File: config.mk
export PLATFORM = asap7
export DESIGN_NAME = uart_tx_feeder
export DESIGN_NICKNAME = d
export VERILOG_FILES = /design/src/rtl/uart_pkg.sv /design/src/rtl/sync_fifo.sv /design/src/rtl/uart_tx_feeder.sv
export SDC_FILE = /design/constraint.sdc
export NUM_CORES = 1
export LEC_CHECK = 0
export BUFFER_PORTS_ARGS = -buffer_cell BUFx2_ASAP7_75t_R
export CAP_MARGIN = 30
export CORE_UTILIZATION = 55
export CORNER = BC
export CTS_CLUSTER_SIZE = 24
export DETAILED_ROUTE_END_ITERATION = 10
export PLACE_DENSITY = 0.78
export SKIP_CTS_REPAIR_TIMING = 1
export SLEW_MARGIN = 20
export SYNTH_ARGS = -nofsm -noshare
export SYNTH_HDL_FRONTEND = slang
export SYNTH_HIERARCHICAL = 1
export SYNTH_MINIMUM_KEEP_SIZE = 0
export SYNTH_SLANG_ARGS = --single-unit
File: constraint.sdc
# times in ps, capacitances in fF
create_clock -name clk -period 220 [get_ports clk]
set_clock_uncertainty 10 [all_clocks]
set_input_delay 11 -clock clk [delete_from_list [all_inputs] [get_ports clk]]
set_output_delay 11 -clock clk [all_outputs]
set_load 2 [all_outputs]
File: src/rtl/uart_pkg.sv
// Shared UART definitions: default word width and the feeder state encoding.
package uart_pkg;

   localparam int UART_DATA_WIDTH = 8;

   typedef enum logic [1:0] {
      IDLE      = 2'b00,
      ISSUE     = 2'b01,
      WAIT_ACK  = 2'b10,
      WAIT_DONE = 2'b11
   } feeder_state_e;

endpackage

File: src/rtl/sync_fifo.sv
// Single-clock FIFO with registered full/empty, entry count and sticky overflow.
// rd_data always shows the head entry; rd_en advances past it.
module sync_fifo
   import uart_pkg::*;
#(
   parameter int DATA_WIDTH = UART_DATA_WIDTH,
   parameter int DEPTH      = 8
) (
   input  logic                    clk,
   input  logic                    rst,
   input  logic                    wr_en,
   input  logic [DATA_WIDTH-1:0]   wr_data,
   input  logic                    rd_en,
   output logic [DATA_WIDTH-1:0]   rd_data,
   output logic                    full,
   output logic                    empty,
   output logic [$clog2(DEPTH):0]  count,
   output logic                    overflow
);

   localparam int AW = $clog2(DEPTH);
   localparam logic [AW:0]   CNT_ONE  = (AW+1)'(1);
   localparam logic [AW:0]   CNT_FULL = (AW+1)'(DEPTH);
   localparam logic [AW-1:0] PTR_ONE  = AW'(1);

   logic [DATA_WIDTH-1:0] mem [DEPTH];
   logic [AW-1:0]         wr_ptr;
   logic [AW-1:0]         rd_ptr;
   logic [AW:0]           count_nxt;
   logic                  wr_acc;
   logic                  rd_acc;

   assign wr_acc  = wr_en & ~full;
   assign rd_acc  = rd_en & ~empty;
   assign rd_data = mem[rd_ptr];

   always_comb begin
      count_nxt = count;
      if (wr_acc && !rd_acc) begin
         count_nxt = count + CNT_ONE;
      end else if (rd_acc && !wr_acc) begin
         count_nxt = count - CNT_ONE;
      end
   end

   // Flags are registered from the next count so they line up with count itself.
   always_ff @(posedge clk) begin
      if (rst) begin
         wr_ptr   <= '0;
         rd_ptr   <= '0;
         count    <= '0;
         full     <= 1'b0;
         empty    <= 1'b1;
         overflow <= 1'b0;
      end else begin
         if (wr_acc) wr_ptr <= wr_ptr + PTR_ONE;
         if (rd_acc) rd_ptr <= rd_ptr + PTR_ONE;
         count <= count_nxt;
         full  <= (count_nxt == CNT_FULL);
         empty <= (count_nxt == '0);
         if (wr_en && full) overflow <= 1'b1;
      end
   end

   always_ff @(posedge clk) begin
      if (wr_acc) mem[wr_ptr] <= wr_data;
   end

endmodule

File: src/rtl/uart_tx_feeder.sv
// Feeds buffered host bytes to the UART transmitter, one word in flight at a time.
//   state     | meaning
//   IDLE      | wait for a queued word and an idle transmitter, then pop it
//   ISSUE     | tx_data_valid high for this single cycle
//   WAIT_ACK  | wait for the transmitter to raise busy
//   WAIT_DONE | wait for busy to fall, ending the frame
module uart_tx_feeder
   import uart_pkg::*;
#(
   parameter int DATA_WIDTH = UART_DATA_WIDTH,
   parameter int DEPTH      = 8
) (
   input  logic                    clk,
   input  logic                    rst,
   input  logic                    wr_en,
   input  logic [DATA_WIDTH-1:0]   wr_data,
   output logic                    full,
   output logic                    empty,
   output logic [$clog2(DEPTH):0]  count,
   output logic                    overflow,
   input  logic                    tx_busy,
   output logic [DATA_WIDTH-1:0]   tx_data,
   output logic                    tx_data_valid
);

   feeder_state_e         state;
   feeder_state_e         state_nxt;
   logic                  pop;
   logic [DATA_WIDTH-1:0] head;

   sync_fifo #(
      .DATA_WIDTH (DATA_WIDTH),
      .DEPTH      (DEPTH)
   ) u_fifo (
      .clk      (clk),
      .rst      (rst),
      .wr_en    (wr_en),
      .wr_data  (wr_data),
      .rd_en    (pop),
      .rd_data  (head),
      .full     (full),
      .empty    (empty),
      .count    (count),
      .overflow (overflow)
   );

   always_ff @(posedge clk) begin
      if (rst) state <= IDLE;
      else     state <= state_nxt;
   end

   always_ff @(posedge clk) begin
      if (rst)      tx_data <= '0;
      else if (pop) tx_data <= head;
   end

   always_comb begin
      state_nxt = state;
      pop       = 1'b0;
      case (state)
         IDLE: begin
            if (!empty && !tx_busy) begin
               pop       = 1'b1;
               state_nxt = ISSUE;
            end
         end
         ISSUE:     state_nxt = WAIT_ACK;
         WAIT_ACK:  if (tx_busy)  state_nxt = WAIT_DONE;
         WAIT_DONE: if (!tx_busy) state_nxt = IDLE;
         default:   state_nxt = IDLE;
      endcase
   end

   assign tx_data_valid = (state == ISSUE);

endmodule

Yosys cells after proc, flatten, opt, wreduce, memory -nomap -nowiden --
Memory sizes are Yosys's and may differ from the RTL's. A register that Yosys moved wholly into a read port is not among the register bits. Index checks and enable logic that the tools add are counted.
Cells by class: $add $sub $neg 4, bitwise logic cells 4, equal/unequal tests 7, reduce and logical (&&, ||, !) cells 11, muxes and demuxes 10
Operators by type and width (count):
- 2-to-1 mux 4 bit | 2
- case mux 2 bit (4 select lines) | 1
- adder 3 x 1 -> 3 bit (second input constant) | 2
- 2-to-1 mux 2 bit | 3
- inequality test 2 bit (second input constant) | 3
- adder 4 x 1 -> 4 bit (second input constant) | 1
- equality test 2 bit (second input constant) | 2
- equality test 4 bit (second input constant) | 1
- logical AND 1 bit | 4
- logical NOT 1 bit | 4
- logical NOT 4 bit | 1
- 2-to-1 mux 1 bit | 4
- subtractor 4 x 1 -> 4 bit (second input constant) | 1
- AND reduction 3 bit | 1
- bitwise AND 1 bit | 2
- equality test 2 x 1 -> 1 bit (second input constant) | 1
- logical NOT 2 bit | 1
- inverter 1 bit | 2
Storage, ports and cells: memory bits (writable) 64, output and inout port bits 16, memories 1, logic and storage cells 44, bits of input ports 12, bits in registers 15
Memory list:
- u_fifo.mem | depth 8, width 8, rd ports 1, clocked after memory_dff 1, wr ports 1, line sync_fifo.sv:26 | logic [DATA_WIDTH-1:0] mem [DEPTH];

Logic depth before layout (Yosys ltp) --
Gate-level depths: netlist (run 1).
depth after elaboration 9, depth in mapped cells 7, depth with buffers taken out 6

By module --
The synthesis (run 1) kept the hierarchy.
Modules (own cells, without submodules):
- sync_fifo | cells an instance 420, instances 1, seq. area each 23.328 µm², area an instance 55.477 µm²
- uart_tx_feeder | cells an instance 45, instances 1, seq. area each 2.916 µm², area an instance 6.255 µm²

Least setup slack after synthesis (run 1) --
No wires, ideal clock.
path type reg-to-reg, start register u_fifo.empty, end register u_fifo.empty, period minus slack after synthesis 234.4 ps, setup slack -14.4 ps, data arrival time 209.2 ps, data required time 194.8 ps, stages on the path, launching flop included 8, buffers on the path 1, setup time 15.2 ps, cells stage by stage DFFHQNx1 > INVx1 > BUFx2 > NOR3x2 > NAND2x2 > AND4x2 > OR4x1 > OA211x2
On the way: cells in the longest elaborated chain, start to end 9, elaborated cells between the ends (all ways) 12, those cells by class mux (4); bitwise (2); reduce/logical (6)
RTL lines:
- start, declared | line sync_fifo.sv:16 | output logic empty,
- start signal, assigned | line sync_fifo.sv:60 | empty <= (count_nxt == '0);
- logical NOT 1 bit * | line uart_tx_feeder.sv:62 | if (!empty && !tx_busy) begin
- logical AND 1 bit * | line uart_tx_feeder.sv:62
- 2-to-1 mux 1 bit * | line uart_tx_feeder.sv:62
- 2-to-1 mux 1 bit * | line uart_tx_feeder.sv:60 | case (state)
- named net pop | line uart_tx_feeder.sv:28 | logic pop;
- bitwise AND 1 bit * | line sync_fifo.sv:34 | assign rd_acc = rd_en & ~empty;
- logical AND 1 bit or logical NOT 1 bit (tied branches) | line sync_fifo.sv:41, sync_fifo.sv:39
- 2-to-1 mux 4 bit or logical AND 1 bit (tied branches) | line sync_fifo.sv:41, sync_fifo.sv:39
- 2-to-1 mux 4 bit * | line sync_fifo.sv:39 | if (wr_acc && !rd_acc) begin
- logical NOT 4 bit * | line sync_fifo.sv:60
The timed path passes the listed nets; every way through them passes the cells marked *. A chain may end at the register's enable or synchronous reset.

==> impl_metrics.json, run 1 <==
{
  "synth_flop_cell": "DFFHQNx1",
  "reg2regPathDepth": 6,
  "grt_pass1_vias": 3733,
  "cap_violations": 0,
  "m2_length_microns": 438,
  "fin_crit_sh_pct": 96.5,
  "ys_ff_latch": 90,
  "crit_buf_inv": 1,
  "synthArstFlopShare_pct": 0,
  "worst_pin_slew_ps": 62.7,
  "die_w_microns": 12.6,
  "rrSetupSlack_ps": 8,
  "yosys.area.top_type": "DFFHQNx1",
  "finalMaxSlewViolations": 0,
  "rows": 38,
  "dp_hpwl_microns": 745,
  "cts_tree": "done",
  "grt_setup_unrepaired": "false",
  "grt_start_max_net_pins": 24,
  "syn_inst": 465,
  "hp-start": "tx_busy",
  "cts.sinks": 90,
  "ys_top_cells_by_area": "DFFHQNx1 43%, NAND2x1 9.6%, OA21x2 8.3%",
  "worstSetupStartpointType": "register",
  "yosysMostFrequentCell": "DFFHQNx1",
  "path_clk_slew_ps": 31,
  "place.port_buffers": 27,
  "crit_path_max_fanout": 8,
  "synth_area_per_cell_sq_um": 0.133,
  "drive_above_1_share_pct": 41.5,
  "m4_length_microns": 98,
  "place_inst": 553,
  "clock_latency_ps": 49,
  "num_vias": 4098,
  "die_y_microns": 12.6,
  "synth_top_area_share_pct": 42.5,
  "num-fill-cells": 567,
  "critPathArrivalTime_ps": 251,
  "hp-class": "input pin to register",
  "synthTopCellsByCount": "90 x DFFHQNx1, 68 x NAND2x1, 50 x OA21x2",
  "min_path_cells": 4,
  "worstPathRequired_ps": 258,
  "syn_nets": 477,
  "antenna_cells": 0,
  "wl_m3_microns": 558,
  "grt_pass1_wl_mm": 1.83,
  "fmax_mhz": 4710,
  "finalHoldViolCount": 0,
  "initial_core_util_pct": 57.1,
  "clockRootBuffer": "BUFx2",
  "path_class": "register to register",
  "num-nets-final": 541,
  "crit_path_frequent_cell": "OA211x2",
  "min_to": "state[0]",
  "numCtsBuffers": 9,
  "cpPeakStageDelay_ps": 51,
  "gp_congestion": 0.544,
  "dr.pass1.iters": 3,
  "yosys_warnings": 33,
  "drt-initial-drc-count": 80,
  "p_leak_nw": 44.5,
  "wl_per_cell_microns": 1.84,
  "cpMaxStageDelayCell": "DFFHQNx1",
  "cts_buffer_depth": 2,
  "grt.overflow.total": 0,
  "end_kind": "register",
  "relSlewSlack_pct": 80.4,
  "power_density_mw_per_mm2": 26400,
  "crit_chain": "INVx1 > OA211x2 > AO21x1 > OA21x2 > OR4x2 > OA211x2",
  "syn_area_sq_um": 61.7,
  "ant_nets": 0,
  "setup_violations": 0,
  "ir_worst_vdd_mv": 10.0,
  "grtUsageTotal_pct": 8.83,
  "core_area_sq_um": 108,
  "dieArea_sq_um": 159,
  "htreeDepth": 3,
  "period_minus_slack_ps": 212,
  "crit_family": "compound AO/OA/AOI/OAI gates",
  "yosysSeqAreaShare_pct": 42.5,
  "area_delta_synth_final_pct": 10.6,
  "ys_types": 29,
  "drt-total-wl_mm": 1.12,
  "status": "completed",
  "drc_errors": 0,
  "setup_tns_ps": 0,
  "routed_via_density": 6.74,
  "io_pins": 28,
  "r2r_end": "tx_data[2]",
  "fin_cells": 608
}
cells in the final DEF, fill, tap and decap left out, drive strengths merged, types with 11 or more instances in the layout:
| master | count |
|---|---|
| OR3 | 11 |
| OA21 | 50 |
| AND3 | 13 |
| DFFHQN | 90 |
| OR4 | 14 |
| NOR2 | 27 |
| BUF | 99 |
| NAND2 | 72 |
| OA211 | 33 |
| INV | 48 |
| OAI21 | 12 |
| AO21 | 34 |
registers in the layout (all words and copies together) (netlist names), named ones only:
signal and flops:
u_fifo/full 1, state 2, u_fifo/count 4, u_fifo/overflow 1
u_fifo/mem 64, u_fifo/wr_ptr 3, u_fifo/rd_ptr 3, tx_data 8
u_fifo/empty 1
stage by stage:
| step | total power, W | util [%] | setup slack, ps | cell area [sq um] | hold slack (ps) |
|---|---|---|---|---|---|
| after detailed placement | 0.00141 | 58.9 | 7.02 | 63.6 | 16.1 |
| final | 0.00180 | 63.2 | 7.80 | 68.2 | 7.16 |
| after floorplan | 0.00136 | - | 1.09 | 61.8 | -4.27 |
| after global routing | 0.00185 | 63.2 | 2.69 | 68.2 | 3.33 |
| after global placement | 0.00141 | 58.9 | 7.69 | 63.6 | 16.1 |
| after CTS | 0.00178 | 60.4 | 9.61 | 65.3 | -39.2 |
worst reg2reg max path, delay by kind of cell (launching register included):
kind | cells | stage delay, ps
AOI/OAI and AO/OA | 4 | 98
DFF | 1 | 51
and+or+nand+nor | 1 | 27
buffers and inverters | 1 | 26
worst max path at each step:
stage / from / to / slack (ps) / cells past startpoint
floorplan: u_fifo/empty / u_fifo/empty / 1 / 7
finish: register / tx_data[2] / 8 / 6
detailed placement: register / tx_data[2] / 7 / 6
CTS: register / tx_data[2] / 10 / 6
global placement: register / tx_data[2] / 8 / 6
global route: register / tx_data[2] / 3 / 6
routing by layer:
metal / part of all wire, % / global-route usage, %
M4: 8.8 / 2.69
M7: 0 / 0
M5: 2.1 / 2.42
M3: 50 / 17.4
M2: 39 / 20.6
M6: 0 / 0
power by group:
group / leakage (nW) / internal, W / switching [W]
clock: 1.34 / 0.000179 / 0.000206
sequential: 13.2 / 0.000823 / 0.000103
combinational: 30.0 / 0.000293 / 0.000196
total: 44.5 / 0.00129 / 0.000504
cell type report:
| type | instances | area, sq um | share of cell area, % |
|---|---|---|---|
| timing repair buffer | 85 | 6.62 | 9.70 |
| inverter | 48 | 2.14 | 3.14 |
| clock buffer | 14 | 1.68 | 2.46 |
| sequential | 90 | 26.3 | 38.5 |
| multi-input combinational | 295 | 29.3 | 43.0 |
| tap | 76 | 2.22 | 3.25 |
kinds of logic (layout without fill, tap and decap cells):
kind of cell,after synthesis,in the layout,share of synthesized area [%]
buf+inv,80,147,9.97
simple gates,157,157,23.7
xor+xnor,4,4,1.04
compound gates,134,134,22.8
flops,90,90,42.5
(Power assumes the default switching activity.)
==> run 2, diff against run 1 <==
Settings changed: RECOVER_POWER set to 100, SKIP_LAST_GASP set to 1.
==> run 2 against run 1 <==
  * Maximum frequency about the same
  * Critical path depth unchanged
  * Combinational power about the same
  * Critical endpoint unchanged
  * Largest cell class unchanged
  * Largest power group unchanged
==> impl_metrics.json, run 2 (synthesized netlist as in run 1, its figures left out) <==
{
  "power_density_mw_per_mm2": 26400,
  "dieArea_sq_um": 159,
  "fmax_mhz": 4710,
  "fin_crit_sh_pct": 96.4,
  "cts.sinks": 90,
  "io_pins": 28,
  "total_power_w": 0.00180,
  "worst_pin_slew_ps": 65.2,
  "finalMaxSlewViolations": 0,
  "grtUsageTotal_pct": 8.83,
  "placed_area_sq_um": 63.6,
  "reg2regPathDepth": 6,
  "wl_m3_microns": 558,
  "num_vias": 4079,
  "core_area_sq_um": 108,
  "cpPeakStageDelay_ps": 51,
  "crit_chain": "INVx1 > OA211x2 > AO21x1 > OA21x2 > OR4x2 > OA211x2",
  "routed_via_density": 6.71,
  "grt.overflow.total": 0,
  "drive_above_1_share_pct": 40.8,
  "place.port_buffers": 27,
  "design_area_sq_um": 68.0,
  "drc_errors": 0,
  "end_kind": "register",
  "crit_buf_inv": 1,
  "setup_violations": 0,
  "antenna_cells": 0,
  "final_common_cell": "DFFHQNx1",
  "ir_worst_vdd_mv": 10.0,
  "initial_core_util_pct": 57.1,
  "status": "completed",
  "die_w_microns": 12.6,
  "path_clk_slew_ps": 31,
  "rows": 38,
  "wl_per_cell_microns": 1.85,
  "hp-class": "input pin to register",
  "regMostFlops": "u_fifo/mem",
  "largest_reg_flops": 64,
  "crit_path_end": "tx_data[2]",
  "critPathArrivalTime_ps": 251,
  "die_y_microns": 12.6,
  "grt_pass1_vias": 3733,
  "mostFrequentLayoutCells": "90 x DFFHQNx1, 86 x BUFx2, 69 x NAND2x1",
  "crit_path_max_fanout": 8,
  "crit_cells": 6,
  "relSlewSlack_pct": 79.6,
  "dp_hpwl_microns": 745,
  "m2_length_microns": 443,
  "hp-start": "tx_busy",
  "clockRootBuffer": "BUFx2",
  "finalHoldViolCount": 0,
  "worstPathRequired_ps": 258,
  "fin_util_pct": 63.0,
  "gp_congestion": 0.544,
  "setup_tns_ps": 0,
  "worstSetupStartpointType": "register",
  "grt_pass1_wl_mm": 1.83,
  "num-nets-final": 541,
  "rrSetupSlack_ps": 8,
  "crit_path_frequent_cell": "OA211x2",
  "route.top_layer_used": "M5",
  "numCtsBuffers": 9,
  "largestRegisters": "u_fifo/mem: 64 flops, tx_data: 8 flops, u_fifo/count: 4 flops",
  "cpMaxStageDelayCell": "DFFHQNx1",
  "path_class": "register to register",
  "clock_latency_ps": 49,
  "drt-total-wl_mm": 1.12,
  "crit_family": "compound AO/OA/AOI/OAI gates",
  "ant_nets": 0,
  "grt_start_max_net_pins": 24,
  "drt-initial-drc-count": 76,
  "grt_setup_unrepaired": "false",
  "area_delta_synth_final_pct": 10.2,
  "dr.pass1.iters": 3,
  "p_leak_nw": 44.1,
  "period_minus_slack_ps": 212,
  "cts_buffer_depth": 2,
  "cap_violations": 0,
  "htreeDepth": 3,
  "r2r_end": "tx_data[2]",
  "m4_length_microns": 96,
  "cts_tree": "done"
}
==> run 2: worst register-to-register path: cells and delay by family, from the launching register on <==
kind / cells / stage delay (ps)
compound gates: 4 / 98
flops: 1 / 51
buf+inv: 1 / 26
simple gates: 1 / 27
==> run 2: worst min-delay path by stage <==
stage                      end  depth (start not counted)
5_1_grt               state[0]                          4
2_1_floorplan  u_fifo/count[2]                          1
6_report              state[0]                          4
3_3_place_gp   u_fifo/count[2]                          2
4_1_cts        u_fifo/count[2]                          2
3_5_place_dp   u_fifo/count[2]                          2
==> run 2: cell type report <==
cell class / count / area [sq um]
Clock buffer: 14 / 1.68
Multi-Input combinational cell: 295 / 29.3
Timing Repair Buffer: 85 / 6.49
Tap cell: 76 / 2.22
Sequential cell: 90 / 26.2
Inverter: 48 / 2.13
Fill cell: 572 / 40.0
==> run 2: stage by stage <==
step	hold slack, ps	cells	setup WS (ps)
after floorplan	-4.27	465	1.09
after global placement	16.1	553	7.69
after detailed placement	16.1	553	7.02
after CTS	-39.2	567	9.61
after global routing	3.33	608	2.69
final	7.16	608	7.82
==> run 2: layer usage <==
metal  up-vias  track usage, %
M1        1675               -
M2        2190            20.6
M3         183            17.4
M4          31            2.69
M5           0            2.42
M6           0               0
M7           -               0
==> run 2: power by group <==
part / leakage [nW] / internal [W] / switching [W]
clock: 1.34 / 0.000179 / 0.000206
combinational: 29.6 / 0.000291 / 0.000195
sequential: 13.2 / 0.000822 / 0.000102
total: 44.1 / 0.00129 / 0.000504
==> run 3, diff against run 2 <==
Settings changed: CORE_MARGIN set to 3.
==> run 3 against run 2 <==
  * Critical path depth is the same
  * Combinational power about the same
  * Hold slack got worse by 6.5 ps
  * Clock power is 45% higher
  * Clock-buffer cell count is 1 higher
  * Sequential power rose by 0.5%
  * Highest routed layer unchanged
  * Largest cell class unchanged
  * Setup slack got worse by 3.1 ps
  * Via count rose by 0.69%
  * Non-clock buffer count shrank 1
  * Design area up 1.5%
  * Total power up 9.8%
  * Global-route usage is 3.8 points lower
==> impl_metrics.json, run 3 (synthesized netlist as in run 1, its figures left out) <==
{
  "status": "completed",
  "drt-total-wl_mm": 1.18,
  "power_density_mw_per_mm2": 28600,
  "drc_errors": 0,
  "die_w_microns": 16.6,
  "cap_violations": 0,
  "pwr-share-seq_pct": 47.1,
  "p_leak_nw": 45.1,
  "grt_setup_unrepaired": "false",
  "cts.sinks": 90,
  "fin_util_pct": 63.9,
  "cts_buffer_depth": 2,
  "ir_worst_vdd_mv": 10.2,
  "grt_start_max_net_pins": 26,
  "finalMaxSlewViolations": 0,
  "antenna_cells": 0,
  "dp_hpwl_microns": 811,
  "regMostFlops": "u_fifo/mem",
  "power.internal_w": 0.00145,
  "num-nets-final": 540,
  "gp_congestion": 0.540,
  "clockRootBuffer": "BUFx2",
  "crit_path_max_fanout": 13,
  "p_comb_share_pct": 24.6,
  "largest_reg_flops": 64,
  "end_kind": "register",
  "worstPathRequired_ps": 259,
  "fin_cells": 609,
  "grtUsageTotal_pct": 5.00,
  "period_minus_slack_ps": 215,
  "num_vias": 4107,
  "grt_pass1_wl_mm": 1.82,
  "setup_tns_ps": 0,
  "m4_length_microns": 112,
  "m2_length_microns": 450,
  "drive_above_1_share_pct": 40.9,
  "final_common_cell": "DFFHQNx1",
  "die_y_microns": 16.6,
  "initial_core_util_pct": 57.1,
  "path_class": "register to register",
  "grt_pass1_vias": 3598,
  "finalHoldViolCount": 0,
  "io_pins": 28,
  "pre_cts_slack_ps": 7.73,
  "fin_crit_sh_pct": 97.9,
  "fmax_mhz": 4640,
  "worstSetupStartpointType": "register",
  "hp-class": "input pin to register",
  "htreeDepth": 3,
  "grt.overflow.total": 0,
  "core_area_sq_um": 108,
  "p_switching_w": 0.000525,
  "pwr-share-clk_pct": 28.3,
  "clock_latency_ps": 52,
  "numCtsBuffers": 9,
  "p_sw_share_pct": 26.6,
  "place_inst": 552,
  "largestRegisters": "u_fifo/mem: 64 flops, tx_data: 8 flops, u_fifo/count: 4 flops",
  "dr.pass1.iters": 3,
  "wl_m3_microns": 578,
  "holdWs_ps": 0.693,
  "worst_pin_slew_ps": 67.1,
  "critPathArrivalTime_ps": 255,
  "ant_nets": 0,
  "routed_via_density": 6.74,
  "cts_tree": "done",
  "mostFrequentLayoutCells": "90 x DFFHQNx1, 86 x BUFx2, 69 x NAND2x1",
  "wl_per_cell_microns": 1.94,
  "rows": 38,
  "drt-initial-drc-count": 125,
  "path_clk_slew_ps": 35,
  "setup_ws_ps": 4.69,
  "relSlewSlack_pct": 79.0,
  "area_delta_synth_final_pct": 11.8,
  "dieArea_sq_um": 275,
  "place.port_buffers": 27,
  "setup_violations": 0
}
run 3: cell types whose count changed in the layout (fill, tap and decap cells not counted), sizes merged:
cell | previous run | this run
INV | 48 | 49
run 3: final timing paths:
check / start / endpoint / slack, ps / cells past startpoint
setup / recovery: register / tx_data[1] / 5 / 6
hold / removal: wr_en / u_fifo/overflow / 0.7 / 5
setup reg to reg: register / tx_data[1] / 5 / 6
hold reg to reg: u_fifo/mem[6][4] / u_fifo/mem[6][4] / 36 / 2
run 3: routing by layer:
metal  global-route usage (%)  share of wire, %  vias up
M2                       11.2                38     2212
M6                          0                 0        0
M1                          -                 -     1675
M7                          0                 0        -
M4                       1.87               9.5       36
M3                       9.82                49      184
M5                       1.30               3.5        0
run 3: metrics by stage:
stage	total power [W]	area, sq um
floorplan	0.00136	61.8
global placement	0.00141	63.5
detailed placement	0.00141	63.5
CTS	0.00195	66.3
global route	0.00202	69.0
finish	0.00197	69.0
run 3: worst max-delay path, stage by stage (launching register included):
cell and delay [ps]:
DFFHQNx1 54, INVx2 24, OA211x2 35, OR3x1 21, OA21x2 13, OR4x2 27
OA211x2 26
run 3: area by class of cell:
class | instances | area [sq um]
inverter | 48 | 2.13
clock inverter | 1 | 0.102
sequential | 90 | 26.2
multi-input combinational | 295 | 29.3
fill | 573 | 39.0
tap | 76 | 2.22
timing repair buffer | 84 | 6.40
clock buffer | 15 | 2.67
run 3: power by group through the flow:
stage | clock, W | sequential, W | combinational, W
detailed placement | 0 | 0.000953 | 0.000460
CTS | 0.000559 | 0.000930 | 0.000462
finish | 0.000559 | 0.000929 | 0.000484
floorplan | 0 | 0.000936 | 0.000420
global route | 0.000579 | 0.000937 | 0.000508
global placement | 0 | 0.000953 | 0.000455
